$ cat src/rtl/fifo_pkg.sv
// Shared defaults and index types for the distributed-RAM FIFO controller.
// Build option FIFO_BYPASS_EN (see dist_mem_fifo_ctrl) does not change anything here.
package fifo_pkg;
    localparam int unsigned FIFO_DEPTH_LOG2 = 4;
    localparam int unsigned FIFO_DATA_W     = 8;

    typedef logic [FIFO_DEPTH_LOG2-1:0] fifo_ptr_t;
    typedef logic [FIFO_DEPTH_LOG2:0]   fifo_cnt_t;
endpackage

$ cat src/rtl/fifo_out_stage.sv
// One-entry output register of the FIFO: loads from RAM (refill) or directly from the
// producer (bypass), and empties on a pop that brings no replacement.
module fifo_out_stage
    import fifo_pkg::*;
#(
    parameter int unsigned DATA_W = FIFO_DATA_W
) (
    input  logic              clk,
    input  logic              rst_n,
    input  logic              flush,
    input  logic              refill,
    input  logic              bypass,
    input  logic              out_ready,
    input  logic [DATA_W-1:0] mem_spo,
    input  logic [DATA_W-1:0] in_data,
    output logic              out_valid,
    output logic [DATA_W-1:0] out_data
);

    always_ff @(posedge clk) begin
        if (!rst_n) begin
            out_valid <= 1'b0;
            out_data  <= '0;
        end else if (flush) begin
            out_valid <= 1'b0;
        end else if (refill) begin
            out_valid <= 1'b1;
            out_data  <= mem_spo;
        end else if (bypass) begin
            out_valid <= 1'b1;
            out_data  <= in_data;
        end else if (out_ready) begin
            out_valid <= 1'b0;
        end
    end

endmodule

$ cat src/rtl/dist_mem_fifo_ctrl.sv
// FIFO controller sequencing a single-port distributed RAM with valid/ready on both sides.
// Define FIFO_BYPASS_EN to let pushes into an empty queue skip the RAM.
module dist_mem_fifo_ctrl
    import fifo_pkg::*;
#(
    parameter int unsigned DEPTH_LOG2 = FIFO_DEPTH_LOG2,
    parameter int unsigned DATA_W     = FIFO_DATA_W
) (
    input  logic                  clk,
    input  logic                  rst_n,
    input  logic                  flush,
    input  logic                  in_valid,
    output logic                  in_ready,
    input  logic [DATA_W-1:0]     in_data,
    output logic                  out_valid,
    input  logic                  out_ready,
    output logic [DATA_W-1:0]     out_data,
    output logic [DEPTH_LOG2:0]   count,
    output logic [DEPTH_LOG2-1:0] mem_a,
    output logic [DATA_W-1:0]     mem_d,
    output logic                  mem_we,
    input  logic [DATA_W-1:0]     mem_spo
);

    localparam logic [DEPTH_LOG2:0]   MemFull = {1'b1, {DEPTH_LOG2{1'b0}}};
    localparam logic [DEPTH_LOG2-1:0] PtrOne  = DEPTH_LOG2'(1);
    localparam logic [DEPTH_LOG2:0]   CntOne  = (DEPTH_LOG2 + 1)'(1);

    logic [DEPTH_LOG2-1:0] head_q, tail_q;
    logic [DEPTH_LOG2:0]   mem_cnt_q;
    logic                  active, slot_free, mem_empty, mem_full;
    logic                  refill, bypass, write;

    assign active    = rst_n && !flush;
    assign slot_free = !out_valid || out_ready;
    assign mem_empty = (mem_cnt_q == '0);
    assign mem_full  = (mem_cnt_q == MemFull);

    // Refill owns the single RAM port, so a concurrent push has to wait a cycle.
    assign refill = active && slot_free && !mem_empty;
`ifdef FIFO_BYPASS_EN
    assign bypass = active && slot_free && mem_empty && in_valid;
`else
    assign bypass = 1'b0;
`endif
    assign in_ready = active && !refill && (!mem_full || slot_free);
    assign write    = !refill && !bypass && in_valid && in_ready;

    assign mem_we = write;
    assign mem_d  = in_data;
    assign count  = mem_cnt_q + {{DEPTH_LOG2{1'b0}}, out_valid};

    always_comb begin
        mem_a = head_q;
        if (!rst_n) begin
            mem_a = '0;
        end else if (write) begin
            mem_a = tail_q;
        end
    end

    always_ff @(posedge clk) begin
        if (!rst_n || flush) begin
            head_q    <= '0;
            tail_q    <= '0;
            mem_cnt_q <= '0;
        end else if (refill) begin
            head_q    <= head_q + PtrOne;
            mem_cnt_q <= mem_cnt_q - CntOne;
        end else if (write) begin
            tail_q    <= tail_q + PtrOne;
            mem_cnt_q <= mem_cnt_q + CntOne;
        end
    end

    fifo_out_stage #(
        .DATA_W(DATA_W)
    ) u_out_stage (
        .clk      (clk),
        .rst_n    (rst_n),
        .flush    (flush),
        .refill   (refill),
        .bypass   (bypass),
        .out_ready(out_ready),
        .mem_spo  (mem_spo),
        .in_data  (in_data),
        .out_valid(out_valid),
        .out_data (out_data)
    );

endmodule

$ cat config.mk
export PLATFORM = ihp-sg13g2
export DESIGN_NAME = dist_mem_fifo_ctrl
export DESIGN_NICKNAME = d
export VERILOG_FILES = /design/src/rtl/fifo_pkg.sv /design/src/rtl/fifo_out_stage.sv /design/src/rtl/dist_mem_fifo_ctrl.sv
export SDC_FILE = /design/constraint.sdc
export NUM_CORES = 1
export LEC_CHECK = 0
export ABC_AREA = 1
export BUFFER_PORTS_ARGS = -buffer_cell sg13g2_buf_2
export CORE_MARGIN = 20
export CORE_UTILIZATION = 48
export DETAILED_ROUTE_END_ITERATION = 7
export GPL_TIMING_DRIVEN = 0
export PLACE_DENSITY = 0.77
export SYNTH_ARGS = -nofsm -noshare
export SYNTH_HDL_FRONTEND = slang
export SYNTH_HIERARCHICAL = 1
export SYNTH_SLANG_ARGS = --single-unit
$ cat constraint.sdc
create_clock -name clk -period 1.2 [get_ports clk]
set_input_delay 0.12 -clock clk [delete_from_list [all_inputs] [get_ports clk]]
set_output_delay 0.12 -clock clk [all_outputs]
set_load 0.03 [all_outputs]
======== Word-level counts from Yosys, hierarchy flattened ========
Cells that the tools add are included.
storage, ports and cells
  word-level logic and storage cells ...... 43
  register bits ........................... 22
  input port bits ......................... 21
  output and inout bits ................... 28
operators by class
  equality and inequality tests ........... 1
  reductions and logical operators ........ 22
  add/sub/neg operators ................... 5
  multiplexer cells ....................... 7
  bitwise gates (word level) .............. 3
operators with widths
  kind                                               number
  two-way mux 5 bit                                  2
  adder 4 x 1 -> 4 bit (second input constant)       2
  two-way mux 4 bit                                  2
  two-way mux 8 bit                                  1
  logical AND 1 bit                                  7
  logical NOT 1 bit                                  6
  adder 5 x 1 -> 5 bit                               1
  adder 5 x 1 -> 5 bit (second input constant)       1
  equality test 5 bit (second input constant)        1
  logical NOT 5 bit                                  1
  subtractor 5 x 1 -> 5 bit (second input constant)  1
  AND reduction 2 bit                                2
  nonzero test 2 bit                                 2
  logical OR 1 bit                                   3
  inverter 1 bit                                     3
  two-way mux 1 bit                                  2
  OR reduction 2 bit                                 1

======== Logic depth before layout (Yosys ltp) ========
Gate-level depths: netlist (run 1).
  depth in word-level cells ............... 10
  gate-level depth with buffers ........... 12
  gate-level depth less buffers ........... 12

======== Modules after synthesis ========
The synthesis (run 1) kept the hierarchy.
modules (own cells, without submodules)
  module              area an instance (um2)  cells an instance  sequential area each (um2)  times used
  dist_mem_fifo_ctrl  1,625.7                 122                636.9                       1
  fifo_out_stage      1,199.3                 104                440.9                       1

======== Worst setup path before layout (run 1) ========
No wires, ideal clock.
  kind .................................... flip-flop to flip-flop
  start ................................... register u_out_stage.out_valid
  end ..................................... register tail_q[3]
  cell stages (with the launch flop) ...... 9
  clock period less this slack ............ 1.369 ns
  data arrival time ....................... 1.243 ns
  setup time .............................. 0.126 ns
  data required time ...................... 1.074 ns
  path buffers ............................ 1
  setup slack ............................. -0.169 ns
  cell sequence ........................... dfrbpq_1 nand2_1 nand2b_1 a21oi_1 nand2_2 buf_4 inv_1 nand2_1 a21oi_1
between the ends
  word-level cells in the longest chain between the ends .. 9
  elaborated cells between the ends (all ways) .. 12
  those cells by class .................... 1 x bitwise; 11 x reduce/logical
RTL lines
  element                                   line                      text
  start, declared                           fifo_out_stage.sv:16      output logic out_valid,
  start signal, assigned                    fifo_out_stage.sv:22      out_valid <= 1'b0;
  start signal, assigned                    fifo_out_stage.sv:25      out_valid <= 1'b0;
  start signal, assigned                    fifo_out_stage.sv:27      out_valid <= 1'b1;
  logical NOT 1 bit (*)                     dist_mem_fifo_ctrl.sv:35  assign slot_free = !out_valid || out_ready;
  logical OR 1 bit (*)                      dist_mem_fifo_ctrl.sv:35
  logical AND 1 bit (2 in series)           dist_mem_fifo_ctrl.sv:40  assign refill = active && slot_free && !mem_empty;
  logical NOT 1 bit                         dist_mem_fifo_ctrl.sv:46  assign in_ready = active && !refill && (!mem_full || slot_free);
  logical AND 1 bit                         dist_mem_fifo_ctrl.sv:46
  logical AND 1 bit (*)                     dist_mem_fifo_ctrl.sv:46
  named net in_ready                        dist_mem_fifo_ctrl.sv:13  output logic in_ready,
  logical AND 1 bit (*)                     dist_mem_fifo_ctrl.sv:47  assign write = !refill && !bypass && in_valid && in_ready;
  named net mem_we                          dist_mem_fifo_ctrl.sv:21  output logic mem_we,
  AND reduction 2 bit (no source line) (*)  n/a
  end signal, assigned                      dist_mem_fifo_ctrl.sv:71  tail_q <= tail_q + PtrOne;
  end, declared                             dist_mem_fifo_ctrl.sv:29  logic [DEPTH_LOG2-1:0] head_q, tail_q;
Mark *: on every way through the listed nets, which the timed path passes. The rest lies on a longest branch.
A chain may end at the register's enable or synchronous reset.

======== Worst setup path in the final report (run 1) ========
  start ................................... register mem_cnt_q[3]
  end ..................................... output mem_a[1]
between the ends
  word-level cells in the longest chain between the ends .. 9
  elaborated cells between the ends (all ways) .. 13
  those cells by class .................... 1 x eq/ne; 2 x mux; 10 x reduce/logical
RTL lines
  element                          line                                                text
  start, declared                  dist_mem_fifo_ctrl.sv:30                            logic [DEPTH_LOG2:0] mem_cnt_q;
  start signal, assigned           dist_mem_fifo_ctrl.sv:69                            mem_cnt_q <= mem_cnt_q - CntOne;
  start signal, assigned           dist_mem_fifo_ctrl.sv:72                            mem_cnt_q <= mem_cnt_q + CntOne;
  logical NOT 5 bit                dist_mem_fifo_ctrl.sv:36                            assign mem_empty = (mem_cnt_q == '0);
  logical NOT 1 bit                dist_mem_fifo_ctrl.sv:40
  logical AND 1 bit                dist_mem_fifo_ctrl.sv:40
  logical NOT 1 bit                dist_mem_fifo_ctrl.sv:46, dist_mem_fifo_ctrl.sv:47
  logical AND 1 bit (2 in series)  dist_mem_fifo_ctrl.sv:46
  logical AND 1 bit (*)            dist_mem_fifo_ctrl.sv:47
  two-way mux 4 bit (*)            dist_mem_fifo_ctrl.sv:57                            end else if (write) begin
  two-way mux 4 bit (*)            dist_mem_fifo_ctrl.sv:55                            if (!rst_n) begin
  end, declared                    dist_mem_fifo_ctrl.sv:19                            output logic [DEPTH_LOG2-1:0] mem_a,
Mark *: on every way between the ends. The rest lies on a longest branch, timed or not.

==> results of run 1 <==
## synthesized netlist by cell type, types with 2 or more instances
library cell / instances
a21oi_1: 14
a21oi_2: 2
buf_1: 8
buf_16: 2
buf_4: 2
dfrbpq_1: 22
inv_1: 39
inv_4: 2
nand2_1: 49
nand2_2: 9
nand3_1: 4
nor2_1: 25
nor2_2: 3
nor2b_1: 12
nor3_1: 5
o21ai_1: 10
tiehi: 2
xnor2_1: 6
xor2_1: 2
## critical path, delay by kind of cell (launching register included)
family | cells | cell delay (ns)
flops | 1 | 0.20
compound gates | 3 | 0.26
simple gates | 3 | 0.30
buf+inv | 3 | 0.29
## power by group
part / total [uW] / internal (uW) / switching (uW)
Combinational: 381 / 174 / 207
Clock: 340 / 168 / 172
Sequential: 1040 / 1030 / 12.7
Total: 1760 / 1370 / 391
## how the worst min path moves through the flow
| stage | cells past startpoint | start | slack, ns | to |
|---|---|---|---|---|
| 2_1_floorplan | 1 | flush | 0.18 | u_out_stage/out_valid$_SDFFE_PP0P_ |
| 3_3_place_gp | 2 | flush | 0.28 | u_out_stage/out_valid$_SDFFE_PP0P_ |
| 3_5_place_dp | 2 | flush | 0.29 | u_out_stage/out_valid$_SDFFE_PP0P_ |
| 4_1_cts | 2 | flush | 0.09 | u_out_stage/out_valid$_SDFFE_PP0P_ |
| 5_1_grt | 2 | flush | 0.08 | u_out_stage/out_valid$_SDFFE_PP0P_ |
| 6_report | 2 | flush | 0.08 | u_out_stage/out_valid$_SDFFE_PP0P_ |
## routing by layer
metal | track usage (%) | part of all wire [%] | vias to the layer above | routed length (um)
Metal3 | 8.49 | 36 | 34 | 2260
Metal1 | - | - | 893 | -
Metal4 | 0.104 | 2.1 | 0 | 129
Metal2 | 16.5 | 62 | 672 | 3910
Metal5 | 0 | 0 | - | 0
## sequential cells by signal (all words and copies together), names as in the netlist
register and cells:
head_q 4, u_out_stage/out_data 8, u_out_stage/out_valid 1, mem_cnt_q 5, tail_q 4
## cells by family (layout without fill, tap and decap cells)
kind of cell,Yosys count,in the layout,synth area share (%)
AND/OR/NAND/NOR,111,111,32.2
buffers and inverters,55,148,15.7
AO/OA/AOI/OAI,27,27,9.12
flip-flops,22,22,38.2
XOR/XNOR,8,8,4.11
other,3,24,0.771
## through the flow
| step | hold WS [ns] | TNS, ns | worst slack, ns |
|---|---|---|---|
| detailed placement | 0.294 | -4.63 | -0.531 |
| global route | 0.0835 | -4.35 | -0.240 |
| floorplan | 0.179 | 0 | 0.00835 |
| finish | 0.0812 | -1.92 | -0.152 |
| CTS | 0.0873 | -2.64 | -0.192 |
| global placement | 0.283 | -0.592 | -0.0670 |
## area by class of cell
class	count	area, um2
Buffer	12	187
Sequential cell	22	1090
Clock inverter	2	10.9
Clock buffer	6	79.8
Tie cell	24	174
Fill cell	252	1360
Timing Repair Buffer	86	918
Inverter	42	252
Multi-Input combinational cell	146	1410
## repair_timing
action | in CTS | in global routing
cloned | 0 | 0
endpoints found under the setup margin | 19 | 31
setup buffers | 19 | 18
gates resized for setup | 43 | 25
pin swaps | 25 | 16
==> run metrics, run 1 <==
max cap viols=0; Layout area overhead=45.7%; leakage=between 0.1 and 0.15 uW; largest cells by area after synthesis=dfrbpq_1 38%, nand2_1 13%, inv_1 7.5%, nor2_1 6.4%, a21oi_1 4.5%; first-pass GRT wire length=9140 um; Hold Vio Cnt, Final=0; DR WL/cell=18.5 um; largest net degree at the start of global routing=9; Via density=roughly 4.7; TritonCTS Sinks=22; area of the mapped netlist=2830 um2; FF+latch count, synth=22; failing checks=setup timing; H-tree levels=2; largest stage delay on the critical path=roughly 0.2 ns; later-pin clock latency in the skew report=between 0.15 and 0.2 ns; Num CTS Buffers=5; Hold Path Class=input port to flip-flop; Nets=360; skew final=0.00528 ns; Slew Viols, Final=0; CP endpoint=mem_a[1]; commonest non-fill, non-tap cell in the layout=buf_2; Reg clk slew, reported paths=about 0.05 ns; fmax=approximately 740 MHz; design area=between 4000 and 5000 um2; hold_buf cts=0; overall routing resource usage=approximately 6%; DRT iter0 DRCs=86; GRT overflow=0; power per cell area=around 430 nW/um2; post-place instance area=3450 um2; Startpoint Class=flip-flop; max-fanout violation count=0; Detailed Routing Iterations Pass 1=4; post-synthesis sequential area ratio=38.2%; clock root cell=buf_4; Inst Count DP=around 300; Worst setup EP type=output port; CP max stage cell=dfrbpq_2; post-synth top area share=38.2%; CTS max path bufs=2; Final ANT Viol Nets=0; CP Max Fanout=8; WL final=6290 um; vias in the first global route=1470; ant diodes=0; critical path startpoint=mem_cnt_q[3]$_SDFFE_PP0P_; status=finished, violations left; Port Buffer Count=48; GP Congestion=around 0.53; VDD IR max=approximately 3 mV; # DRC=0; R2R Path Start=mem_cnt_q[3]$_SDFFE_PP0P_; initial antenna violation count=0; Tap Count=0; fin util=between 70% and 80%; Ports=49; FF-to-FF path depth=14; Post-synth top flop=dfrbpq_1; CTS tree=done; total number of vias=1599; post-synth top area cell=dfrbpq_1; Slew @ Worst Pin=approximately 0.22 ns; minimum clock period after layout=around 1.4 ns; fin cells=340; post-route setup slack=-0.152 ns; Core Box Area=about 5500 um2; Yosys cell types=27; fraction of layout cells with a size suffix above 1=a little under two fifths; RSZ-0062 raised after global routing=yes; WS Path Type=flip-flop to output port; Die Width=roughly 120 um; Crit path required time=~1.1 ns; CP Cell Sequence=nor2_2 -> nand3_1 -> a21oi_2 -> nand2_2 -> buf_8 -> buf_16 -> o21ai_1 -> a21oi_1 -> buf_2; row count=19; Design Power=1760 uW; Synth Instances=around 230; Initial Util=51.5%; final setup fails=20; CP arrival=about 1.2 ns; DIE AREA=between 10000 and 15000 um2; Critical R2R Capture=mem_cnt_q[4]$_SDFFE_PP0P_; HPWL after detailed placement=4340 um; Mean Syn Cell Area=~13 um2; Max-slew headroom=about nine tenths; most frequent cells in the layout=50 x buf_2, 37 x inv_1, 37 x nand2_1, 36 x buf_1, 22 x tiehi; flop-to-flop setup slack=-0.13 ns; Yosys warnings=4; final cycle utilization of the critical path=113%; die height=117 um
Power figures use the tool's default switching activity.
==> run 2: changes to the inputs <==
Settings changed: PLACE_DENSITY 0.77 to 0.82.
==> run 2 against run 1 <==
Net effect:
- the flow still finishes with violations (setup timing)
- combinational power about the same
- utilization down 0.70 points
- clock power about the same
- wire length up 8.3%
- cell count down 0.59%
- die area unchanged
- critical path depth up 1
- sequential share of layout area up 0.25 points
- count of clock-buffer cells in the layout unchanged
- critical path type unchanged
- critical endpoint is now mem_a[0]
- largest power group unchanged
==> run metrics, run 2 (synthesized netlist as in run 1, its figures left out) <==
Layout area overhead=44.4%; overall routing resource usage=6.42% (+0.41 points); failing checks=setup timing; largest stage delay on the critical path=0.21 ns (about the same); DIE AREA=13600 um2 (unchanged); Worst setup EP type=output port; RSZ-0062 raised after global routing=yes; row count=19 (unchanged); most frequent cells in the layout=48 x buf_2, 42 x nand2_1, 39 x inv_1, 33 x buf_1, 22 x tiehi; CP Max Fanout=4 (-4); status=finished, violations left; VDD IR max=8.78 mV (+200%); CP Cell Sequence=nor2_2 -> nand3_1 -> a21oi_2 -> nand2_2 -> buf_4 -> buf_8 -> nor2b_2 -> a21oi_2 -> nor2b_2 -> buf_8; WS Path Type=flip-flop to output port; Slew @ Worst Pin=0.207 ns (-0.0137 ns); fmax=725 MHz (-2.1%); Hold Vio Cnt, Final=0 (unchanged); vias in the first global route=1565 (+6.5%); Core Box Area=5480 um2 (unchanged); Port Buffer Count=48 (unchanged); ant diodes=0 (unchanged); fraction of layout cells with a size suffix above 1=34.3% (-3.6 points); Min-Delay Path Depth=2 (unchanged); HPWL after detailed placement=4390 um (+1.1%); TritonCTS Sinks=22 (unchanged); total number of vias=1656 (+3.6%); Reg with most FFs=u_out_stage/out_data; Worst Hold Launch=flush; Crit path required time=1.08 ns (about the same); fill count=239 (-5.2%); Metal3 Routed Length=2570 um (+14%); H-tree levels=2 (unchanged); hold_ws=0.0856 ns (+0.00437 ns); GP Congestion=0.536 (+1.2%); CP max stage cell=dfrbpq_2; Critical R2R Capture=tail_q[2]$_SDFFE_PP0P_; # DRC=0 (unchanged); Hold Path Class=input port to flip-flop; Ports=49 (unchanged); minimum clock period after layout=1.38 ns (+0.0287 ns); final setup fails=19 (-5.0%); WL final=6810 um (+8.3%); post-route setup slack=-0.180 ns (-0.0287 ns); CP arrival=1.26 ns (+0.03 ns); R2R Path Start=mem_cnt_q[2]$_SDFFE_PP0P_; leakage=0.125 uW (+4.1%); final cycle utilization of the critical path=115% (+2.4 points); DRT iter0 DRCs=69 (-20%); highest metal used=Metal4; Slew Viols, Final=0 (unchanged); commonest non-fill, non-tap cell in the layout=buf_2; Initial Util=51.5% (unchanged); Via density=4.90 (+4.2%); largest net degree at the start of global routing=9 (unchanged); Final ANT Viol Nets=0 (unchanged); CTS max path bufs=2 (unchanged); Die Width=117 um (unchanged); top flop regs=u_out_stage/out_data: 8 flops, mem_cnt_q: 5 flops; GRT overflow=0 (unchanged); Nets=358 (-0.56%); first-pass GRT wire length=9860 um (+7.8%); Tap Count=0 (unchanged); initial antenna violation count=0 (unchanged); Startpoint Class=flip-flop; Detailed Routing Iterations Pass 1=4 (unchanged); Num CTS Buffers=5 (unchanged); max-fanout violation count=0 (unchanged); max cap viols=0 (unchanged); CTS tree=done; Reg clk slew, reported paths=0.05 ns (about the same); flop-to-flop setup slack=-0.13 ns (about the same); max FFs per register=8 (unchanged); routed wl Metal4=381 um (+200%); DR WL/cell=20.2 um (+8.9%); later-pin clock latency in the skew report=0.20 ns (about the same); Hold Crit Endpoint=u_out_stage/out_valid$_SDFFE_PP0P_; post-route Metal2 wirelength=3860 um (-1.2%); power per cell area=432 nW/um2 (+0.91%); die height=117 um (unchanged); FF-to-FF path depth=10 (-4); Design Power=1760 uW (about the same); skew final=0.00283 ns (-0.00246 ns); clock root cell=buf_4; Max-slew headroom=91.7% (+0.55 points)
[run 2: cell types whose count changed in the layout (fill, tap and decap cells not counted), moves of 3 or more]
cell / before / now
nand2_2: 21 / 16
buf_1: 36 / 33
nor2_1: 11 / 15
nor2_2: 17 / 13
nand2_1: 37 / 42
[run 2: layout make-up]
| class | count | area (um2) | share of cell area, % |
|---|---|---|---|
| tie | 24 | 174 | 4.27 |
| inverter | 42 | 249 | 6.09 |
| timing repair buffer | 84 | 931 | 22.8 |
| clock buffer | 6 | 79.8 | 1.96 |
| buffer | 12 | 187 | 4.58 |
| multi-input combinational | 146 | 1360 | 33.3 |
| sequential | 22 | 1090 | 26.7 |
| clock inverter | 2 | 10.9 | 0.267 |
[run 2: critical path: cells and delay by family (launching register included)]
family / cells / cell delay, ns
simple gates: 5 / 0.44
flops: 1 / 0.21
compound gates: 2 / 0.15
buf+inv: 3 / 0.26
[run 2: per-stage QoR]
stage	TNS, ns	setup WS [ns]	utilization (%)	instances	cell area (um2)
after floorplan	0	0.00835	-	247	2990
after global placement	-0.455	-0.0523	62.5	295	3430
after detailed placement	-4.46	-0.513	63.0	299	3450
after CTS	-1.74	-0.187	71.1	324	3900
after global routing	-3.58	-0.274	74.4	338	4080
final	-1.62	-0.180	74.4	338	4080
[run 2: power by group]
group          switching (uW)  internal [uW]
sequential               13.7           1030
clock                     173            168
combinational             206            173
total                     392           1370
[run 2: layer usage]
metal,up-vias,track usage (%)
Metal1,885,-
Metal2,723,17.6
Metal3,48,9.21
Metal4,0,0
Metal5,-,0
[run 2: worst max-delay path by stage]
| stage | start | endpoint | slack [ns] | cells past startpoint |
|---|---|---|---|---|
| 2_1_floorplan | mem_cnt_q[0]$_SDFFE_PP0P_ | mem_a[1] | 0.008 | 7 |
| 3_3_place_gp | rst_n | u_out_stage/out_data[2]$_SDFFE_PN0P_ | -0.05 | 10 |
| 3_5_place_dp | rst_n | u_out_stage/out_data[3]$_SDFFE_PN0P_ | -0.51 | 14 |
| 4_1_cts | mem_cnt_q[0]$_SDFFE_PP0P_ | mem_a[3] | -0.19 | 10 |
| 5_1_grt | mem_cnt_q[2]$_SDFFE_PP0P_ | mem_a[3] | -0.27 | 9 |
| 6_report | mem_cnt_q[2]$_SDFFE_PP0P_ | mem_a[0] | -0.18 | 10 |
[run 2: what timing repair did]
item	4_1_cts	5_1_grt
pin swaps	18	10
hold buffers	0	0
gates resized for setup	38	20
setup endpoints to repair	19	29
setup buffers	17	17
==> run 3: changes to the inputs <==
Settings changed: RECOVER_POWER set to 100.
==> run 3 against run 2 <==
Net effect:
- the flow still finishes with violations (setup timing)
- combinational power down 2%
- via count up 0.30%
- final area down 0.98%
- global-route usage unchanged
- non-clock buffer count unchanged
- clock power about the same
- wire length down 0.35%
- hold slack about the same
- cell count unchanged
- power down 0.54%
- die area unchanged
- sequential share of layout area up 0.26 points
- critical endpoint unchanged
- largest power group unchanged
==> run metrics, run 3 (synthesized netlist as in run 1, its figures left out) <==
max-fanout violation count=0 (unchanged); WS Path Type=flip-flop to output port; Critical R2R Capture=tail_q[2]$_SDFFE_PP0P_; RSZ-0062 raised after global routing=yes; ant diodes=0 (unchanged); max cap viols=0 (unchanged); DR WL/cell=20.1 um (-0.35%); Pint=1360 uW (-0.63%); final cycle utilization of the critical path=115% (+0.27 points); Worst Hold Launch=flush; CP Cell Sequence=nor2_2 -> nand3_1 -> a21oi_2 -> nand2_2 -> buf_4 -> buf_8 -> nor2b_2 -> a21oi_2 -> nor2b_2 -> buf_8; CP arrival=1.26 ns (about the same); top flop regs=u_out_stage/out_data: 8 flops, mem_cnt_q: 5 flops; leakage=0.124 uW (-0.38%); Metal3 Routed Length=2560 um (-0.27%); total number of vias=1661 (+0.30%); Place WS=-0.513 ns (unchanged); CTS max path bufs=2 (unchanged); row count=19 (unchanged); minimum clock period after layout=1.38 ns (+0.00326 ns); Hold Vio Cnt, Final=0 (unchanged); post-place instance area=3450 um2 (unchanged); Ports=49 (unchanged); fraction of layout cells with a size suffix above 1=28.7% (-5.6 points); most frequent cells in the layout=52 x buf_1, 42 x nand2_1, 39 x inv_1, 30 x buf_2, 22 x tiehi; initial antenna violation count=0 (unchanged); die height=117 um (unchanged); Reg power frac=59.5% (+0.3 points); Layout area overhead=43.0%; power per cell area=434 nW/um2 (+0.44%); Reg with most FFs=u_out_stage/out_data; Via density=4.91 (+0.30%); Nets=358 (unchanged); largest delay contributor family on the critical path=simple AND/OR/NAND/NOR gates; Sw Ratio=22.3% (+0.075 points); post-route setup slack=-0.183 ns (-0.00326 ns); post-route Metal2 wirelength=3920 um (+1.6%); GP Congestion=0.536 (unchanged); Core Box Area=5480 um2 (unchanged); VDD IR max=4.01 mV (-54%); clock root cell=buf_4; CTS tree=done; setup TNS=-1.83 ns (-0.211 ns); DIE AREA=13600 um2 (unchanged); max FFs per register=8 (unchanged); WL final=6790 um (-0.35%); skew final=0.00353 ns (+0.000701 ns); Buffers & Inverters on Critical Path=3 (unchanged); vias in the first global route=1565 (unchanged); Comb pwr share=21.1% (-0.4 points); CP endpoint=mem_a[0]; largest stage delay on the critical path=0.21 ns (about the same); clock group share of total power=19.4% (about the same); fin cells=338 (unchanged); Num CTS Buffers=5 (unchanged); fmax=723 MHz (-0.24%); FF-to-FF path depth=10 (unchanged); Crit path required time=1.08 ns (about the same); CP Max Fanout=4 (unchanged); first-pass GRT wire length=9860 um (unchanged); routed wl Metal4=302 um (-21%); Port Buffer Count=48 (unchanged); failing checks=setup timing; Die Width=117 um (unchanged); Final ANT Viol Nets=0 (unchanged); Detailed Routing Iterations Pass 1=6 (+2); WP depth=10 (unchanged); later-pin clock latency in the skew report=0.20 ns (about the same); Worst setup EP type=output port; Slew @ Worst Pin=0.219 ns (+0.0123 ns); Inst Count DP=299 (unchanged); Slew Viols, Final=0 (unchanged); # DRC=0 (unchanged); final setup fails=24 (+5); TritonCTS Sinks=22 (unchanged); overall routing resource usage=6.42% (unchanged); H-tree levels=2 (unchanged); status=finished, violations left; CP max stage cell=dfrbpq_2; Reg clk slew, reported paths=0.05 ns (about the same); commonest non-fill, non-tap cell in the layout=buf_1; R2R Path Start=mem_cnt_q[2]$_SDFFE_PP0P_; HPWL after detailed placement=4390 um (unchanged); Tap Count=0 (unchanged); Initial Util=51.5% (unchanged); Max-slew headroom=91.2% (-0.49 points); flop-to-flop setup slack=-0.13 ns (about the same); net switching power figure=391 uW (-0.20%); largest net degree at the start of global routing=9 (unchanged); GRT overflow=0 (unchanged); Hold Path Class=input port to flip-flop; design area=4040 um2 (-0.98%); hold_buf cts=0 (unchanged); Startpoint Class=flip-flop; DRT iter0 DRCs=92 (+33%); critical path startpoint=mem_cnt_q[2]$_SDFFE_PP0P_
run 3: layout make-up:
type | count | area [um2]
Buffer | 12 | 187
Clock buffer | 6 | 79.8
Clock inverter | 2 | 10.9
Fill cell | 249 | 1440
Inverter | 42 | 249
Multi-Input combinational cell | 146 | 1360
Sequential cell | 22 | 1090
Tie cell | 24 | 174
Timing Repair Buffer | 84 | 891
run 3: worst min path at each step:
| stage | to | cells past startpoint |
|---|---|---|
| floorplan | u_out_stage/out_valid$_SDFFE_PP0P_ | 1 |
| CTS | u_out_stage/out_valid$_SDFFE_PP0P_ | 2 |
| detailed placement | u_out_stage/out_valid$_SDFFE_PP0P_ | 2 |
| global route | u_out_stage/out_valid$_SDFFE_PP0P_ | 2 |
| finish | u_out_stage/out_valid$_SDFFE_PP0P_ | 2 |
| global placement | u_out_stage/out_valid$_SDFFE_PP0P_ | 2 |
run 3: metal layers:
layer | up-vias | GRT usage [%] | share of wire (%)
Metal4 | 0 | 0 | 4.4
Metal5 | - | 0 | 0
Metal1 | 885 | - | -
Metal2 | 734 | 17.6 | 58
Metal3 | 42 | 9.21 | 38
run 3: power by group through the flow:
stage | Combinational [uW] | Sequential [uW] | Clock [uW]
detailed placement | 298 | 1050 | 0
global route | 400 | 1040 | 373
CTS | 351 | 1040 | 345
floorplan | 183 | 1070 | 0
finish | 370 | 1040 | 340
global placement | 288 | 1050 | 0
run 3: metrics by stage:
step | util, % | hold WS [ns] | total power, uW
after floorplan | - | 0.179 | 1250
final | 73.7 | 0.0858 | 1750
after global routing | 73.7 | 0.0792 | 1820
after detailed placement | 63.0 | 0.290 | 1350
after global placement | 62.5 | 0.281 | 1340
after CTS | 71.1 | 0.0823 | 1740
run 3: timing repair:
item                       CTS  global route
setup endpoints to repair   19            29
gates resized for setup     38            20
setup buffers               17            17
pin swaps                   18            10
